<file path="src/rtl/switch_mcu_ahb_pkg.sv">
// AHB-Lite encodings and IFU state type shared by the instruction-fetch slice.
package switch_mcu_ahb_pkg;

   localparam logic [1:0] HTRANS_IDLE   = 2'b00;
   localparam logic [1:0] HTRANS_NONSEQ = 2'b10;
   localparam logic [2:0] HSIZE_WORD    = 3'b010;
   localparam logic [2:0] HBURST_SINGLE = 3'b000;
   localparam logic [3:0] HPROT_OPCODE  = 4'b0010;

   typedef enum logic [1:0] {
      IFU_IDLE  = 2'b00,
      IFU_FETCH = 2'b01,
      IFU_HALT  = 2'b10
   } ifu_state_t;

endpackage

</file>
<file path="src/rtl/switch_mcu_sync_fifo.sv">
// Synchronous FIFO with flush; pop data is zero when empty; 1-cycle push-to-visible latency.
// Push is refused when full unless a pop happens on the same edge; flush wins over push/pop.
module switch_mcu_sync_fifo #(
   parameter int WIDTH = 8,
   parameter int DEPTH = 4,
   localparam int AW = $clog2(DEPTH)
) (
   input  logic             clk,
   input  logic             rst_n,
   input  logic             push,
   input  logic [WIDTH-1:0] push_dat,
   input  logic             pop,
   input  logic             flush,
   output logic [WIDTH-1:0] pop_dat,
   output logic [AW:0]      count,
   output logic             full,
   output logic             empty
);

   logic [WIDTH-1:0] mem [DEPTH];
   logic [AW-1:0]    wr_ptr;
   logic [AW-1:0]    rd_ptr;
   logic             push_ok;
   logic             pop_ok;

   assign empty   = (count == '0);
   assign full    = (count == (AW+1)'(DEPTH));
   assign pop_ok  = pop & ~empty;
   assign push_ok = push & (~full | pop_ok);
   assign pop_dat = empty ? '0 : mem[rd_ptr];

   always_ff @(posedge clk or negedge rst_n) begin
      if (!rst_n) begin
         wr_ptr <= '0;
         rd_ptr <= '0;
         count  <= '0;
      end else if (flush) begin
         wr_ptr <= '0;
         rd_ptr <= '0;
         count  <= '0;
      end else begin
         if (push_ok) wr_ptr <= wr_ptr + AW'(1);
         if (pop_ok)  rd_ptr <= rd_ptr + AW'(1);
         case ({push_ok, pop_ok})
            2'b10:   count <= count + (AW+1)'(1);
            2'b01:   count <= count - (AW+1)'(1);
            default: ;
         endcase
      end
   end

   always_ff @(posedge clk) begin
      if (push_ok && !flush) mem[wr_ptr] <= push_dat;
   end

endmodule

</file>
<file path="src/rtl/switch_mcu_ifu_pf.sv">
// AHB-Lite instruction fetch with prefetch FIFO; address cycle N -> inst valid in N+2.
// Issues only while FIFO entries plus in-flight transfers leave a free slot; decoder stall throttles the bus.
module switch_mcu_ifu_pf
   import switch_mcu_ahb_pkg::*;
#(
   parameter int              ADDR_W     = 32,
   parameter int              DATA_W     = 32,
   parameter int              FIFO_DEPTH = 4,
   parameter logic [ADDR_W-1:0] RESET_PC = '0
) (
   input  logic              in_clk,
   input  logic              in_rst,
   input  logic              in_init_done,
   input  logic              in_redirect,
   input  logic [ADDR_W-1:0] in_redirect_pc,
   input  logic              in_inst_ready,
   output logic              out_inst_valid,
   output logic [DATA_W-1:0] out_inst,
   output logic [ADDR_W-1:0] out_inst_pc,
   output logic              out_inst_err,
   input  logic              in_hready,
   input  logic              in_hresp,
   input  logic [DATA_W-1:0] in_hrdata,
   output logic [ADDR_W-1:0] out_haddr,
   output logic              out_hwrite,
   output logic [2:0]        out_hsize,
   output logic [2:0]        out_hburst,
   output logic [3:0]        out_hport,
   output logic [1:0]        out_htrans,
   output logic              out_hmastlock
);

   localparam int CNT_W = $clog2(FIFO_DEPTH) + 1;

   typedef struct packed {
      logic [ADDR_W-1:0] pc;
      logic [DATA_W-1:0] inst;
      logic              err;
   } ent_t;

   ifu_state_t        state, state_nxt;
   logic [ADDR_W-1:0] fetch_pc;
   logic [ADDR_W-1:0] ap_addr;
   logic              ap_hold;
   logic              ap_stale;
   logic              dph_vld;
   logic [ADDR_W-1:0] dph_pc;
   logic              dph_stale;

   logic [ADDR_W-1:0] addr_cur;
   logic [ADDR_W-1:0] redirect_pc_w;
   logic              stale_cur;
   logic              err_phase;
   logic              issue_new;
   logic              drive;
   logic              dph_done;
   logic              err_done;
   logic              push;
   logic              pop;
   logic              credit_ok;
   logic [CNT_W-1:0]  fifo_count;
   logic [CNT_W:0]    inflight;
   logic              fifo_full;
   logic              fifo_empty;
   ent_t              push_ent;
   ent_t              head_ent;

   assign out_hwrite    = 1'b0;
   assign out_hsize     = HSIZE_WORD;
   assign out_hburst    = HBURST_SINGLE;
   assign out_hport     = HPROT_OPCODE;
   assign out_hmastlock = 1'b0;

   assign redirect_pc_w = in_redirect_pc & ~ADDR_W'(3);
   assign inflight      = {1'b0, fifo_count} + {{CNT_W{1'b0}}, dph_vld};
   assign credit_ok     = ~fifo_full & (inflight < (CNT_W+1)'(FIFO_DEPTH));

   // A stalled address phase keeps its own address so a redirect cannot disturb it.
   assign addr_cur  = ap_hold ? ap_addr : fetch_pc;
   assign stale_cur = ap_hold & ap_stale;
   assign err_phase = dph_vld & in_hresp;
   assign issue_new = (state == IFU_FETCH) & in_init_done & credit_ok & ~in_redirect;
   assign drive     = (ap_hold | issue_new) & ~err_phase;

   assign out_htrans = drive ? HTRANS_NONSEQ : HTRANS_IDLE;
   assign out_haddr  = addr_cur;

   assign dph_done = dph_vld & in_hready;
   assign err_done = dph_done & in_hresp & ~dph_stale;
   assign push     = dph_done & ~dph_stale & ~in_redirect;
   assign pop      = out_inst_valid & in_inst_ready & ~in_redirect;

   assign push_ent.pc   = dph_pc;
   assign push_ent.inst = in_hresp ? '0 : in_hrdata;
   assign push_ent.err  = in_hresp;

   always_comb begin
      state_nxt = state;
      case (state)
         IFU_IDLE:  if (in_init_done) state_nxt = IFU_FETCH;
         IFU_FETCH: begin
            if (in_redirect)                               state_nxt = IFU_FETCH;
            else if (err_done)                             state_nxt = IFU_HALT;
            else if (!in_init_done && !ap_hold && !dph_vld) state_nxt = IFU_IDLE;
         end
         IFU_HALT:  if (in_redirect) state_nxt = IFU_FETCH;
         default:   state_nxt = IFU_IDLE;
      endcase
   end

   always_ff @(posedge in_clk or negedge in_rst) begin
      if (!in_rst) begin
         state     <= IFU_IDLE;
         fetch_pc  <= RESET_PC;
         ap_hold   <= 1'b0;
         ap_addr   <= '0;
         ap_stale  <= 1'b0;
         dph_vld   <= 1'b0;
         dph_pc    <= '0;
         dph_stale <= 1'b0;
      end else begin
         state <= state_nxt;

         if (in_redirect)
            fetch_pc <= redirect_pc_w;
         else if (drive && in_hready && !stale_cur)
            fetch_pc <= addr_cur + ADDR_W'(4);

         ap_hold <= drive & ~in_hready;
         if (drive && !in_hready) begin
            ap_addr  <= addr_cur;
            ap_stale <= stale_cur | in_redirect;
         end

         // Stale transfers still occupy a credit until their data phase retires.
         if (in_hready) begin
            dph_vld   <= drive;
            dph_pc    <= addr_cur;
            dph_stale <= stale_cur | in_redirect;
         end else if (in_redirect) begin
            dph_stale <= 1'b1;
         end
      end
   end

   switch_mcu_sync_fifo #(
      .WIDTH ($bits(ent_t)),
      .DEPTH (FIFO_DEPTH)
   ) u_fifo (
      .clk      (in_clk),
      .rst_n    (in_rst),
      .push     (push),
      .push_dat (push_ent),
      .pop      (pop),
      .flush    (in_redirect),
      .pop_dat  (head_ent),
      .count    (fifo_count),
      .full     (fifo_full),
      .empty    (fifo_empty)
   );

   assign out_inst_valid = ~fifo_empty;
   assign out_inst       = head_ent.inst;
   assign out_inst_pc    = head_ent.pc;
   assign out_inst_err   = head_ent.err;

endmodule
</file>
<file path="config.mk">
export PLATFORM = asap7
export DESIGN_NAME = switch_mcu_ifu_pf
export DESIGN_NICKNAME = d
export VERILOG_FILES = /design/src/rtl/switch_mcu_ahb_pkg.sv /design/src/rtl/switch_mcu_sync_fifo.sv /design/src/rtl/switch_mcu_ifu_pf.sv
export SDC_FILE = /design/constraint.sdc
export NUM_CORES = 1
export LEC_CHECK = 0
export ABC_AREA = 1
export CAP_MARGIN = 20
export CORE_UTILIZATION = 50
export CORNER = TC
export CTS_CLUSTER_DIAMETER = 8
export DETAILED_ROUTE_END_ITERATION = 10
export DONT_BUFFER_PORTS = 1
export PLACE_DENSITY = 0.68
export RECOVER_POWER = 25
export SLEW_MARGIN = 20
export SYNTH_ARGS = -nofsm -noshare
export SYNTH_HDL_FRONTEND = slang
export SYNTH_SLANG_ARGS = --single-unit
</file>
<file path="constraint.sdc">
# times in ps, capacitances in fF
create_clock -name in_clk -period 760 [get_ports in_clk]
set_clock_uncertainty 15 [all_clocks]
set_input_delay 152 -clock in_clk [delete_from_list [all_inputs] [get_ports in_clk]]
set_output_delay 152 -clock in_clk [all_outputs]
set_load 1 [all_outputs]
</file>
# == Word level (Yosys, flattened, before mapping) ==
# Memory sizes are Yosys's and may differ from the RTL's.
# Index checks and enable logic that the tools add are counted.
# totals
word_cells,95
out_inout_bits,112
ff_bits,109
inputBits,71
ram_bits,260
n_memories,1
# mem_list
memory,depth,word_bits,rd,rd_clocked_by_memory_dff,write_ports,line,text
u_fifo.mem,4,65,1,0,1,switch_mcu_sync_fifo.sv:20,logic [WIDTH-1:0] mem [DEPTH];
# classes
magnitude_cmp,1
n_bitwise,26
n_addsub,6
n_eq_ne,8
mux,22
reduce_logical,20
# op_table
operator,n
two-way mux 32 bit,4
two-way mux 65 bit,1
"adder 32 x 3 -> 32 bit, second input constant",1
two-way mux 2 bit,10
bitwise AND 1 bit,17
nonzero test 2 bit,4
logical AND 1 bit,6
logical NOT 1 bit,6
inverter 1 bit,6
case mux 2 bit (3 select lines),1
case mux 3 bit (2 select lines),1
"adder 2 x 1 -> 2 bit, second input constant",2
adder 3 x 1 -> 4 bit,1
"equality test 2 x 1 -> 1 bit, second input constant",2
"equality test 2 bit, second input constant",2
"< comparator 4 x 3 -> 1 bit, second input constant",1
two-way mux 1 bit,4
"!= test 2 bit, second input constant",2
"!= test 4 x 3 -> 1 bit, second input constant",1
"adder 3 x 1 -> 3 bit, second input constant",1
"equality test 3 bit, second input constant",1
logical NOT 3 bit,1
two-way mux 3 bit,1
OR 1 bit,3
other kinds (4),4

# == Longest topological paths before layout ==
# Gate-level depths: netlist of run 1.
# depth
depth_word,11
mapped_depth,13
mapped_depth_nobuf,10

# == By module ==
# From an unflattened synthesis of run 1, not the netlist that was laid out.
# hier_totals
cells_unflattened,2131
area_unflattened_um2,278.376
# modules_own_cells
module,seq_area_each_um2,area_per_inst_um2,cells_per_inst,n_inst
switch_mcu_sync_fifo,78.470,177.847,1353,1
switch_mcu_ifu_pf,38.666,100.529,778,1

# == Least setup slack after synthesis of run 1 ==
# OpenSTA, ideal clock, no wires.
# synth_path
path_type,input-to-output
start,input port in_redirect
end,output port out_htrans[1]
t_arrival_ps,317.2
n_path_buf,3
t_required_ps,593.0
slack_ps,275.8
cell_stages,7
path_cell_list,INVx2 AND3x1 AOI21x1 NOR2x2 BUFx3 BUFx3 BUFx2
# synth_via
elab_chain_cells,5
# synth_rtl
element,line,text
"start, declared",switch_mcu_ifu_pf.sv:14,"input logic in_redirect,"
inverter 1 bit,switch_mcu_ifu_pf.sv:82,assign issue_new = (state == IFU_FETCH) & in_init_done & credit_ok & ~in_redirect;
bitwise AND 1 bit,switch_mcu_ifu_pf.sv:82,
OR 1 bit,switch_mcu_ifu_pf.sv:83,assign drive = (ap_hold | issue_new) & ~err_phase;
bitwise AND 1 bit,switch_mcu_ifu_pf.sv:83,
named net drive,switch_mcu_ifu_pf.sv:55,logic drive;
two-way mux 2 bit,switch_mcu_ifu_pf.sv:85,assign out_htrans = drive ? HTRANS_NONSEQ : HTRANS_IDLE;
"end, declared",switch_mcu_ifu_pf.sv:29,"output logic [1:0] out_htrans,"
# The timed path passes the listed nets, and every way through them passes these cells.

# == Final worst setup path of run 1 ==
# layout_path
start,register u_fifo.rd_ptr[0]
end,output port out_inst_pc[24]
# layout_via
elab_chain_cells,2
# layout_rtl
element,line,text
"start, declared",switch_mcu_sync_fifo.sv:22,logic [AW-1:0] rd_ptr;
"start signal, assigned",switch_mcu_sync_fifo.sv:43,if (pop_ok) rd_ptr <= rd_ptr + AW'(1);
memory read (4 x 65 bit),-,
two-way mux 65 bit,switch_mcu_sync_fifo.sv:30,assign pop_dat = empty ? '0 : mem[rd_ptr];
"end, declared",switch_mcu_ifu_pf.sv:19,"output logic [ADDR_W-1:0] out_inst_pc,"
# Every way passes these cells.

==> summary.md, run 1 <==
| Metric | Value |
|---|---|
| Outcome | complete, but fails checks |
| Violated checks | slew limit |
| Data required, critical path | between 500 and 600 ps |
| Worst min path class | input port to async pin |
| Largest cells by area after synthesis | DFFHQNx1 27%, AO21x1 19%, DFFASRHQNx1 15% |
| Pwr Density | slightly below 7000 mW/mm2 |
| Combinational cell fraction of total power | 0.316 |
| IR drop worst, VDD | 2.05 mV |
| First-pass GRT wire length | 9.14 mm |
| Core ar. | around 550 um2 |
| CTS root buf | BUFx8 |
| Per-cell routed wire length | approximately 2.5 um |
| Final Critical Period | around 670 ps |
| Port bufs | 0 |
| Starting Density | 0.503 |
| Post-Synthesis Cells | approximately 2200 |
| Critical R2R Launch | u_fifo.count[0]$_DFFE_PN0P_ |
| Cts hold-fix bufs | 0 |
| Chip Height | ~26 um |
| Share of layout cells above drive strength 1 | 0.138 |
| CP endpoint | out_inst_pc[24] |
| CTS clock-pin slew for the worst setup and hold paths | 16 ps |
| Cell accounting for the most synthesized area | DFFHQNx1 |
| Switching Power | between 0.7 and 0.8 mW |
| Max-cap viol count | 0 |
| Post-Synthesis Cell Area | about 280 um2 |
| Worst R2R End | u_fifo.mem[0][0]$_DFFE_PP_ |
| Synth cell count leaders | 600 x AO21x1, 260 x DFFHQNx1, 239 x INVx1 |
| Crit path from | u_fifo.rd_ptr[0]$_DFFE_PN0P_ |
| Synth-to-Final Area Change | 5.42% |
| Setup bufs post-CTS | 0 |
| Internal Power | roughly 1.3 mW |
| Ys flop type | DFFHQNx1 |
| Final Max Slew Viols | 92 |
| Ant. Diodes | 0 |
| Seq/Total Area, Yosys | 0.421 |
| CTS-repair resized insts | 0 |
| # rows | 87 |
| CTS tree | done |
| Critical-path maximum fanout | approximately 130 |
| Clock Path Buffers | 3 |
| YS warnings | 1 |
| CP Class | register to primary output |
| Via/cell ratio | ~7.6 |
| Drt first pass iters | 4 |
| Global route overflow | 0 |
| Sw Share | 0.360 |
| Async SR Flop Fraction | 0.295 |
| Layout Nets | between 2000 and 2500 |
| CP startpoint kind | register |
| Post-Route WL | ~6 mm |
| R2R cell count | 8 |
| Most frequent cell after synthesis | AO21x1 |
| Htree depth | 1 |
| Register share of total power | 0.384 |
| DRT antenna net count | 0 |
| CP Capture Type | primary output |
| Total GRT Usage | 0.109 |
| PnR Total Power | 2.03 mW |
| RSZ-0062 raised after global routing | false |
| Clk network pwr share | 0.300 |
| Largest net degree at the start of global routing | between 100 and 150 |
| Synth unique cells | 32 |
| Max-Slew Margin vs Limit | -0.580 |
| Syn Area/Cell | approximately 0.13 um2 |
| Total CTS buffers | 31 |
| Final hold violation count | 0 |
| Die Footprint | 654 um2 |
| Max Fclk | 1500 MHz |
| Vias in the first global route | ~17000 |
| Final setup TNS | 0 ps |
| Synthesis-stage register bit count | 369 |
| Top cell type's share of synthesized area | 0.273 |
| Actual slew at the worst max-slew pin | approximately 510 ps |
| Leakage | approximately 240 nW |
| DRC viols | 0 |
| Gp weighted congestion | approximately 0.54 |
| Via Count | approximately 18000 |
| Num ports | around 180 |
| Die W | approximately 26 um |
| Final Cycle Share | 0.877 |
| Sink Count | roughly 370 |
| Post-DP HPWL | approximately 3.8 mm |
| Worst-Skew Late Latency | around 110 ps |
| CP arrival | approximately 500 ps |
| Count of final setup violators | 0 |
| Drt first-iter violations | 373 |
| R2R Setup Slk | between 200 and 300 ps |
layout make-up:
cell class | count | area, um2
repair buffers | 21 | 2.80
inverters | 249 | 11.2
clock buffers | 32 | 9.71
clock inverters | 26 | 7.25
well taps | 174 | 5.07
fillers | 2840 | 260
multi-input cells | 1424 | 135
flip-flops and latches | 369 | 117
tie cells | 122 | 5.34
worst min path at each step:
stage / from / endpoint / slack (ps)
2_1_floorplan: fetch_pc[0]$_DFFE_PN0P_ / fetch_pc[0]$_DFFE_PN0P_ / 51
3_3_place_gp: fetch_pc[0]$_DFFE_PN0P_ / fetch_pc[0]$_DFFE_PN0P_ / 53
3_5_place_dp: u_fifo.mem[2][17]$_DFFE_PP_ / u_fifo.mem[2][17]$_DFFE_PP_ / 53
4_1_cts: in_rst / ap_addr[12]$_DFFE_PN0P_ / 2
5_1_grt: in_rst / fetch_pc[12]$_DFFE_PN0P_ / 0.1
6_report: in_rst / ap_addr[12]$_DFFE_PN0P_ / 7
flip-flops by register name (all words and copies together) (netlist names), 2 cells and up:
| name | flops |
|---|---|
| ap_addr | 32 |
| dph_pc | 32 |
| fetch_pc | 32 |
| state | 2 |
| u_fifo.count | 3 |
| u_fifo.mem | 260 |
| u_fifo.rd_ptr | 2 |
| u_fifo.wr_ptr | 2 |
stage by stage:
stage | setup WS [ps] | cell area [um2] | cells | util | hold slack (ps)
after CTS | 183 | 294 | 2417 | 0.531 | 2.30
after floorplan | 276 | 283 | 2336 | - | 51.1
after global routing | 162 | 293 | 2417 | 0.530 | 0.101
after detailed placement | 199 | 277 | 2359 | 0.501 | 53.1
final | 93.1 | 293 | 2417 | 0.530 | 6.72
after global placement | 197 | 276 | 2357 | 0.499 | 52.7
layout by cell type, fill, tap and decap left out, types with 5 or more instances in the layout:
cell type / count
AO21x1: 600
DFFHQNx1: 260
NOR2x1: 238
INVx1: 237
NAND2x1: 159
OA21x2: 140
TIEHIx1: 111
DFFASRHQNx1: 109
AOI21x1: 97
OAI21x1: 65
AND3x1: 35
AND2x2: 30
BUFx16f: 30
NAND2x2: 22
TIELOx1: 11
XOR2x2: 10
BUFx6f: 9
NOR2x2: 8
BUFx3: 8
INVx3: 7
INVx2: 5
metal layers:
metal | routed length (um) | part of all wire | global-route usage
M2 | 2340 | 0.39 | 0.265
M3 | 2820 | 0.47 | 0.217
M4 | 656 | 0.11 | 0.0326
M5 | 191 | 0.032 | 0.0189
M6 | 0 | 0 | 0
M7 | 0 | 0 | 0
critical path, cell delays in order (launching register included):
cell	delay, ps
DFFASRHQNx1	72
BUFx6f	44
AO21x1	78
AO21x1	27
AOI21x1	20
kinds of logic (layout without fill, tap and decap cells):
family                    Yosys count  after routing  share of synthesized area
AOI/OAI and AO/OA                 908            908                      0.311
xor gates and xnor gates           10             10                    0.00577
buffers and inverters             421            328                     0.0919
DFF                               369            369                      0.421
other                               2            122                   0.000315
and+or+nand+nor                   506            506                      0.169
power by group through the flow:
stage,clock network [mW],registers [mW],logic [mW]
finish,0.609,0.778,0.641
global route,0.632,0.783,0.678
CTS,0.613,0.779,0.650
detailed placement,0,0.796,0.648
global placement,0,0.795,0.638
floorplan,0,0.786,0.587
Note: power is estimated with default switching activity, not from simulation.
==> inputs of run 2 (changes only) <==
--- a/config.mk
+++ b/config.mk
@@ -5,7 +5,7 @@
 export SDC_FILE = /design/constraint.sdc
 export NUM_CORES = 1
 export LEC_CHECK = 0
-export ABC_AREA = 1
+export ABC_AREA = 0
 export CAP_MARGIN = 20
 export CORE_UTILIZATION = 50
 export CORNER = TC
@@ -13,7 +13,6 @@
 export DETAILED_ROUTE_END_ITERATION = 10
 export DONT_BUFFER_PORTS = 1
 export PLACE_DENSITY = 0.68
-export RECOVER_POWER = 25
 export SLEW_MARGIN = 20
 export SYNTH_ARGS = -nofsm -noshare
 export SYNTH_HDL_FRONTEND = slang
==> summary.md, run 2 <==
| Metric | Value |
|---|---|
| Per-cell routed wire length | 2.46 um |
| Sw Share | 0.320 |
| Combinational cell fraction of total power | 0.277 |
| Ys flop type | DFFHQNx1 |
| Final Max Slew Viols | 0 |
| Storage cell area | approximately 120 um2 |
| Post-Synthesis Cell Area | approximately 270 um2 |
| RSZ-0062 raised after global routing | false |
| Outcome | completed |
| Synth cell count leaders | 260 x DFFHQNx1, 233 x AO21x1, 218 x NAND2x1 |
| Layout Nets | approximately 2100 |
| Cts hold-fix bufs | 0 |
| Pre-CTS WS | 197 ps |
| Switching Power | ~0.6 mW |
| Die Footprint | ~630 um2 |
| Synth unique cells | 43 |
| Register bank with the most flops | u_fifo.mem |
| Post-Synthesis Cells | between 2000 and 2500 |
| Largest cells by area after synthesis | DFFHQNx1 28%, DFFASRHQNx1 15%, AO21x1 7.6% |
| Port bufs | 0 |
| Setup bufs post-CTS | 0 |
| Post-Route WL | around 5.5 mm |
| Num ports | ~180 |
| Register share of total power | 0.430 |
| Max-Slew Margin vs Limit | 0.281 |
| CP Class | register to primary output |
| CP startpoint kind | register |
| Actual slew at the worst max-slew pin | 230 ps |
| Final Cycle Share | 0.781 |
| Htree depth | 1 |
| Total GRT Usage | 0.103 |
| Async SR Flop Fraction | 0.295 |
| Data required, critical path | 593 ps |
| Filler cells | ~2700 |
| PnR Total Power | 1.87 mW |
| Clk network pwr share | 0.293 |
| Via/cell ratio | 7.81 |
| CTS root buf | BUFx8 |
| Drt first pass iters | 4 |
| Core ar. | roughly 530 um2 |
| Total CTS buffers | 29 |
| Worst-Skew Late Latency | roughly 100 ps |
| Most frequent cell after synthesis | DFFHQNx1 |
| Ant. Diodes | 0 |
| Global route overflow | 0 |
| YS warnings | 1 |
| Max-cap viol count | 0 |
| Share of layout cells above drive strength 1 | 0.290 |
| IR drop worst, VDD | around 2.2 mV |
| Synth-to-Final Area Change | 5.27% |
| First-pass GRT wire length | around 8.5 mm |
| Main combinational cell family by area after synthesis | compound AO/OA/AOI/OAI gates |
| Largest register FFs | 260 |
| Post-DP HPWL | approximately 3.4 mm |
| R2R Setup Slk | around 190 ps |
| Final setup TNS | 0 ps |
| Cell accounting for the most synthesized area | DFFHQNx1 |
| Post-synthesis simple-gate area fraction | 0.214 |
| Final Critical Period | approximately 590 ps |
| Vias in the first global route | around 16000 |
| Internal Power | 1.27 mW |
| Drt first-iter violations | between 300 and 400 |
| Leakage | around 250 nW |
| Synthesis-stage register bit count | 369 |
| CTS-repair resized insts | 0 |
| Seq/Total Area, Yosys | 0.437 |
| CP Capture Type | primary output |
| DRC viols | 0 |
| Starting Density | 0.506 |
| Multi-input logic area | about 130 um2 |
| Critical-path maximum fanout | between 40 and 50 |
| Worst setup margin | ~170 ps |
| Sink Count | about 370 |
| DRT antenna net count | 0 |
| Worst min path class | input port to async pin |
| Via Count | 17500 |
| Syn Area/Cell | ~0.13 um2 |
| Gp weighted congestion | 0.545 |
| Clock Path Buffers | 3 |
| CTS clock-pin slew for the worst setup and hold paths | ~18 ps |
| Complex-gate fraction of the synthesized area | 0.261 |
| CP arrival | between 400 and 500 ps |
| Most frequent cells in the layout | 260 x DFFHQNx1, 233 x AO21x1, 218 x NAND2x1 |
| Xor/xnor cell area share of the yosys netlist | 0.00598 |
| Chip Height | between 20 and 30 um |
| CTS tree | done |
| Die W | 25.2 um |
| Max Fclk | 1690 MHz |
| Top cell type's share of synthesized area | 0.283 |
| Largest net degree at the start of global routing | 133 |
| Pwr Density | 6630 mW/mm2 |
| Commonest non-fill, non-tap cell in the layout | DFFHQNx1 |
| Adder-Cell Fraction of Synth Area | 0 |
| # rows | 85 |
| Final hold violation count | 0 |
| Count of final setup violators | 0 |
run 2: power by group through the flow:
stage	Combinational, mW	Sequential, mW	Clock [mW]
5_1_grt	0.550	0.812	0.573
3_5_place_dp	0.522	0.822	0
6_report	0.518	0.805	0.548
3_3_place_gp	0.516	0.820	0
2_1_floorplan	0.476	0.808	0
4_1_cts	0.524	0.806	0.554
run 2: path summary, 6_finish.rpt:
| path | start | to | depth (start not counted) |
|---|---|---|---|
| worst min-delay path | in_rst | ap_addr[23]$_DFFE_PN0P_ | 0 |
| worst min register to register | u_fifo.mem[0][51]$_DFFE_PP_ | u_fifo.mem[0][51]$_DFFE_PP_ | 1 |
| worst max register to register | ap_hold$_DFF_PN0_ | fetch_pc[18]$_DFFE_PN0P_ | 7 |
| min in group in_clk | in_redirect_pc[2] | fetch_pc[2]$_DFFE_PN0P_ | 1 |
| max in group asynchronous | in_rst | dph_pc[4]$_DFFE_PN0P_ | 0 |
| worst max-delay path | ap_hold$_DFF_PN0_ | out_haddr[24] | 3 |
run 2: layout make-up:
class	count	share of cell area
clock inverter	21	0.0175
inverter	183	0.0288
sequential	369	0.415
multi-input combinational	1321	0.458
tie	122	0.0189
timing repair buffer	24	0.0116
tap	170	0.0176
clock buffer	32	0.0329
run 2: logic make-up after synthesis:
kind of cell	Yosys count
AOI/OAI and AO/OA	666
and+or+nand+nor	645
DFF	369
buffers and inverters	360
xor gates and xnor gates	10
other	2
run 2: metrics by stage:
stage                util  cells  hold slack (ps)  cell area [um2]
floorplan               -   2172             37.1              273
global route        0.532   2242             5.19              282
detailed placement  0.504   2187             38.7              267
global placement    0.503   2185             38.2              267
finish              0.532   2242             9.88              282
CTS                 0.531   2240             8.56              281
run 2: critical path, stage by stage, from the launching register on:
cell         delay (ps)
DFFASRHQNx1         126
INVx4                82
AO21x1               54
INVx1                33
run 2: metal layers:
layer  wire [um]  track usage
M5           117       0.0155
M3          2720        0.216
M6             0            0
M7             0            0
M4           597       0.0340
M2          2090        0.233
==> inputs of run 3 (changes only) <==
--- a/config.mk
+++ b/config.mk
@@ -5,7 +5,7 @@
 export SDC_FILE = /design/constraint.sdc
 export NUM_CORES = 1
 export LEC_CHECK = 0
-export ABC_AREA = 0
+export ABC_AREA = 1
 export CAP_MARGIN = 20
 export CORE_UTILIZATION = 50
 export CORNER = TC
==> constraint.sdc (replaced) <==
# times in ps, capacitances in fF
create_clock -name in_clk -period 600 [get_ports in_clk]
set_clock_uncertainty 15 [all_clocks]
set_input_delay 120 -clock in_clk [delete_from_list [all_inputs] [get_ports in_clk]]
set_output_delay 120 -clock in_clk [all_outputs]
set_load 1 [all_outputs]
==> summary.md, run 3 (synthesis results as in run 1) <==
| Metric | Value |
|---|---|
| Largest net degree at the start of global routing | between 100 and 150 |
| Storage cell area | roughly 120 um2 |
| Final Cycle Share | 0.896 |
| Htree depth | 1 |
| Post-DP HPWL | between 3 and 4 mm |
| # rows | between 80 and 90 |
| CTS root buf | BUFx8 |
| Max-Slew Margin vs Limit | 0.281 |
| Count of final setup violators | 0 |
| Core Util, Final | 0.527 |
| Drt first pass iters | 4 |
| Critical-path maximum fanout | 20 |
| Die Footprint | about 650 um2 |
| Die W | about 26 um |
| Final hold violation count | 0 |
| CTS tree | done |
| Chip Height | 25.6 um |
| Post-Route WL | 5.97 mm |
| Num ports | 183 |
| Final setup TNS | 0 ps |
| Gp weighted congestion | 0.542 |
| Vias in the first global route | between 15000 and 20000 |
| Clock Path Buffers | 3 |
| DRC viols | 0 |
| Final cell count without fillers | around 2400 |
| Final Max Slew Viols | 0 |
| M3 usage | 0.214 |
| Register bank with the most flops | u_fifo.mem |
| Largest register FFs | 260 |
| Filler cells | 2878 |
| CP Class | register to primary output |
| Global route overflow | 0 |
| Worst min path class | input port to register |
| Layout Nets | about 2300 |
| Worst setup margin | between 60 and 70 ps |
| Starting Density | 0.503 |
| Multi-input logic area | about 140 um2 |
| Via/cell ratio | approximately 7.6 |
| Outcome | completed |
| IR drop worst, VDD | 3.64 mV |
| Total CTS buffers | 30 |
| Core ar. | ~550 um2 |
| Leakage | around 240 nW |
| Commonest non-fill, non-tap cell in the layout | AO21x1 |
| Drt first-iter violations | 290 |
| Grt peak-use layer | M2 |
| Pwr Density | a little under 9000 mW/mm2 |
| Port bufs | 0 |
| M2 Use GR | 0.265 |
| Ant. Diodes | 0 |
| PnR Total Power | around 2.5 mW |
| CP Capture Type | primary output |
| Per-cell routed wire length | 2.47 um |
| Max-cap viol count | 0 |
| Via Count | ~18000 |
| Final Critical Period | between 500 and 600 ps |
| CTS clock-pin slew for the worst setup and hold paths | 15 ps |
| DRT antenna net count | 0 |
| Max Fclk | approximately 1900 MHz |
| Total GRT Usage | 0.108 |
| M4 Usage GRT | 0.0329 |
| Data required, critical path | around 470 ps |
| Share of layout cells above drive strength 1 | 0.145 |
| Post-Place Cells | roughly 2400 |
| Synth-to-Final Area Change | 4.79% |
| Most frequent cells in the layout | 600 x AO21x1, 260 x DFFHQNx1, 238 x NOR2x1 |
| CP arrival | slightly above 400 ps |
| CP startpoint kind | register |
| RSZ-0062 raised after global routing | false |
| Pre-CTS WS | 148 ps |
| Sink Count | 369 |
| Worst-Skew Late Latency | 101 ps |
| Actual slew at the worst max-slew pin | roughly 230 ps |
| First-pass GRT wire length | 9.12 mm |
run 3: changes by cell type in the layout (fill, tap and decap cells not counted), moves of 60 or more:
cell,previous run,this run
AO21x1,233,600
AND2x2,191,29
OA211x2,136,0
NOR2x1,152,238
NAND2x1,218,149
INVx1,176,236
run 3: report_power, final:
group	switching [mW]	internal, mW	leakage (nW)	total, mW
combinational	0.473	0.343	147	0.816
clock	0.314	0.401	19.5	0.714
sequential	0.0817	0.906	75.1	0.988
run 3: worst max-delay path: stages, from the launching register on:
cell and delay (ps):
DFFASRHQNx1 80, AND3x1 101, BUFx3 78, AOI21x1 29
run 3: final cells by class:
type / instances / area share
Clock buffer: 38 / 0.0372
Timing Repair Buffer: 29 / 0.0130
Tie cell: 122 / 0.0183
Clock inverter: 18 / 0.00936
Multi-Input combinational cell: 1424 / 0.464
Tap cell: 174 / 0.0174
Inverter: 249 / 0.0385
Sequential cell: 369 / 0.402
run 3: worst paths after layout:
kind | start | to | slack, ps | depth (start not counted)
hold / removal | in_redirect_pc[10] | fetch_pc[10]$_DFFE_PN0P_ | 8 | 2
hold reg to reg | fetch_pc[1]$_DFFE_PN0P_ | fetch_pc[1]$_DFFE_PN0P_ | 53 | 2
setup reg to reg | ap_hold$_DFF_PN0_ | ap_addr[9]$_DFFE_PN0P_ | 158 | 8
setup / recovery | u_fifo.count[0]$_DFFE_PN0P_ | out_inst[6] | 62 | 3
max in group asynchronous | in_rst | u_fifo.rd_ptr[0]$_DFFE_PN0P_ | 480 | 1
min in group asynchronous | in_rst | ap_addr[12]$_DFFE_PN0P_ | 9 | 1
run 3: per-layer routing:
layer	share of wire	routed length [um]
M4	0.12	699
M7	0	0
M5	0.027	161
M3	0.47	2800
M2	0.39	2310
M6	0	0
run 3: repair_timing:
item | 4_1_cts | 5_1_grt
setup buffers | 0 | 0
hold buffers | 1 | 1
hold endpoints to repair | 109 | 1
run 3: stage by stage:
step | cell area (um2) | hold slack, ps
after floorplan | 283 | 51.1
after global placement | 277 | 52.9
after detailed placement | 277 | 53.2
after CTS | 291 | 1.19
after global routing | 291 | 1.93
final | 291 | 8.27
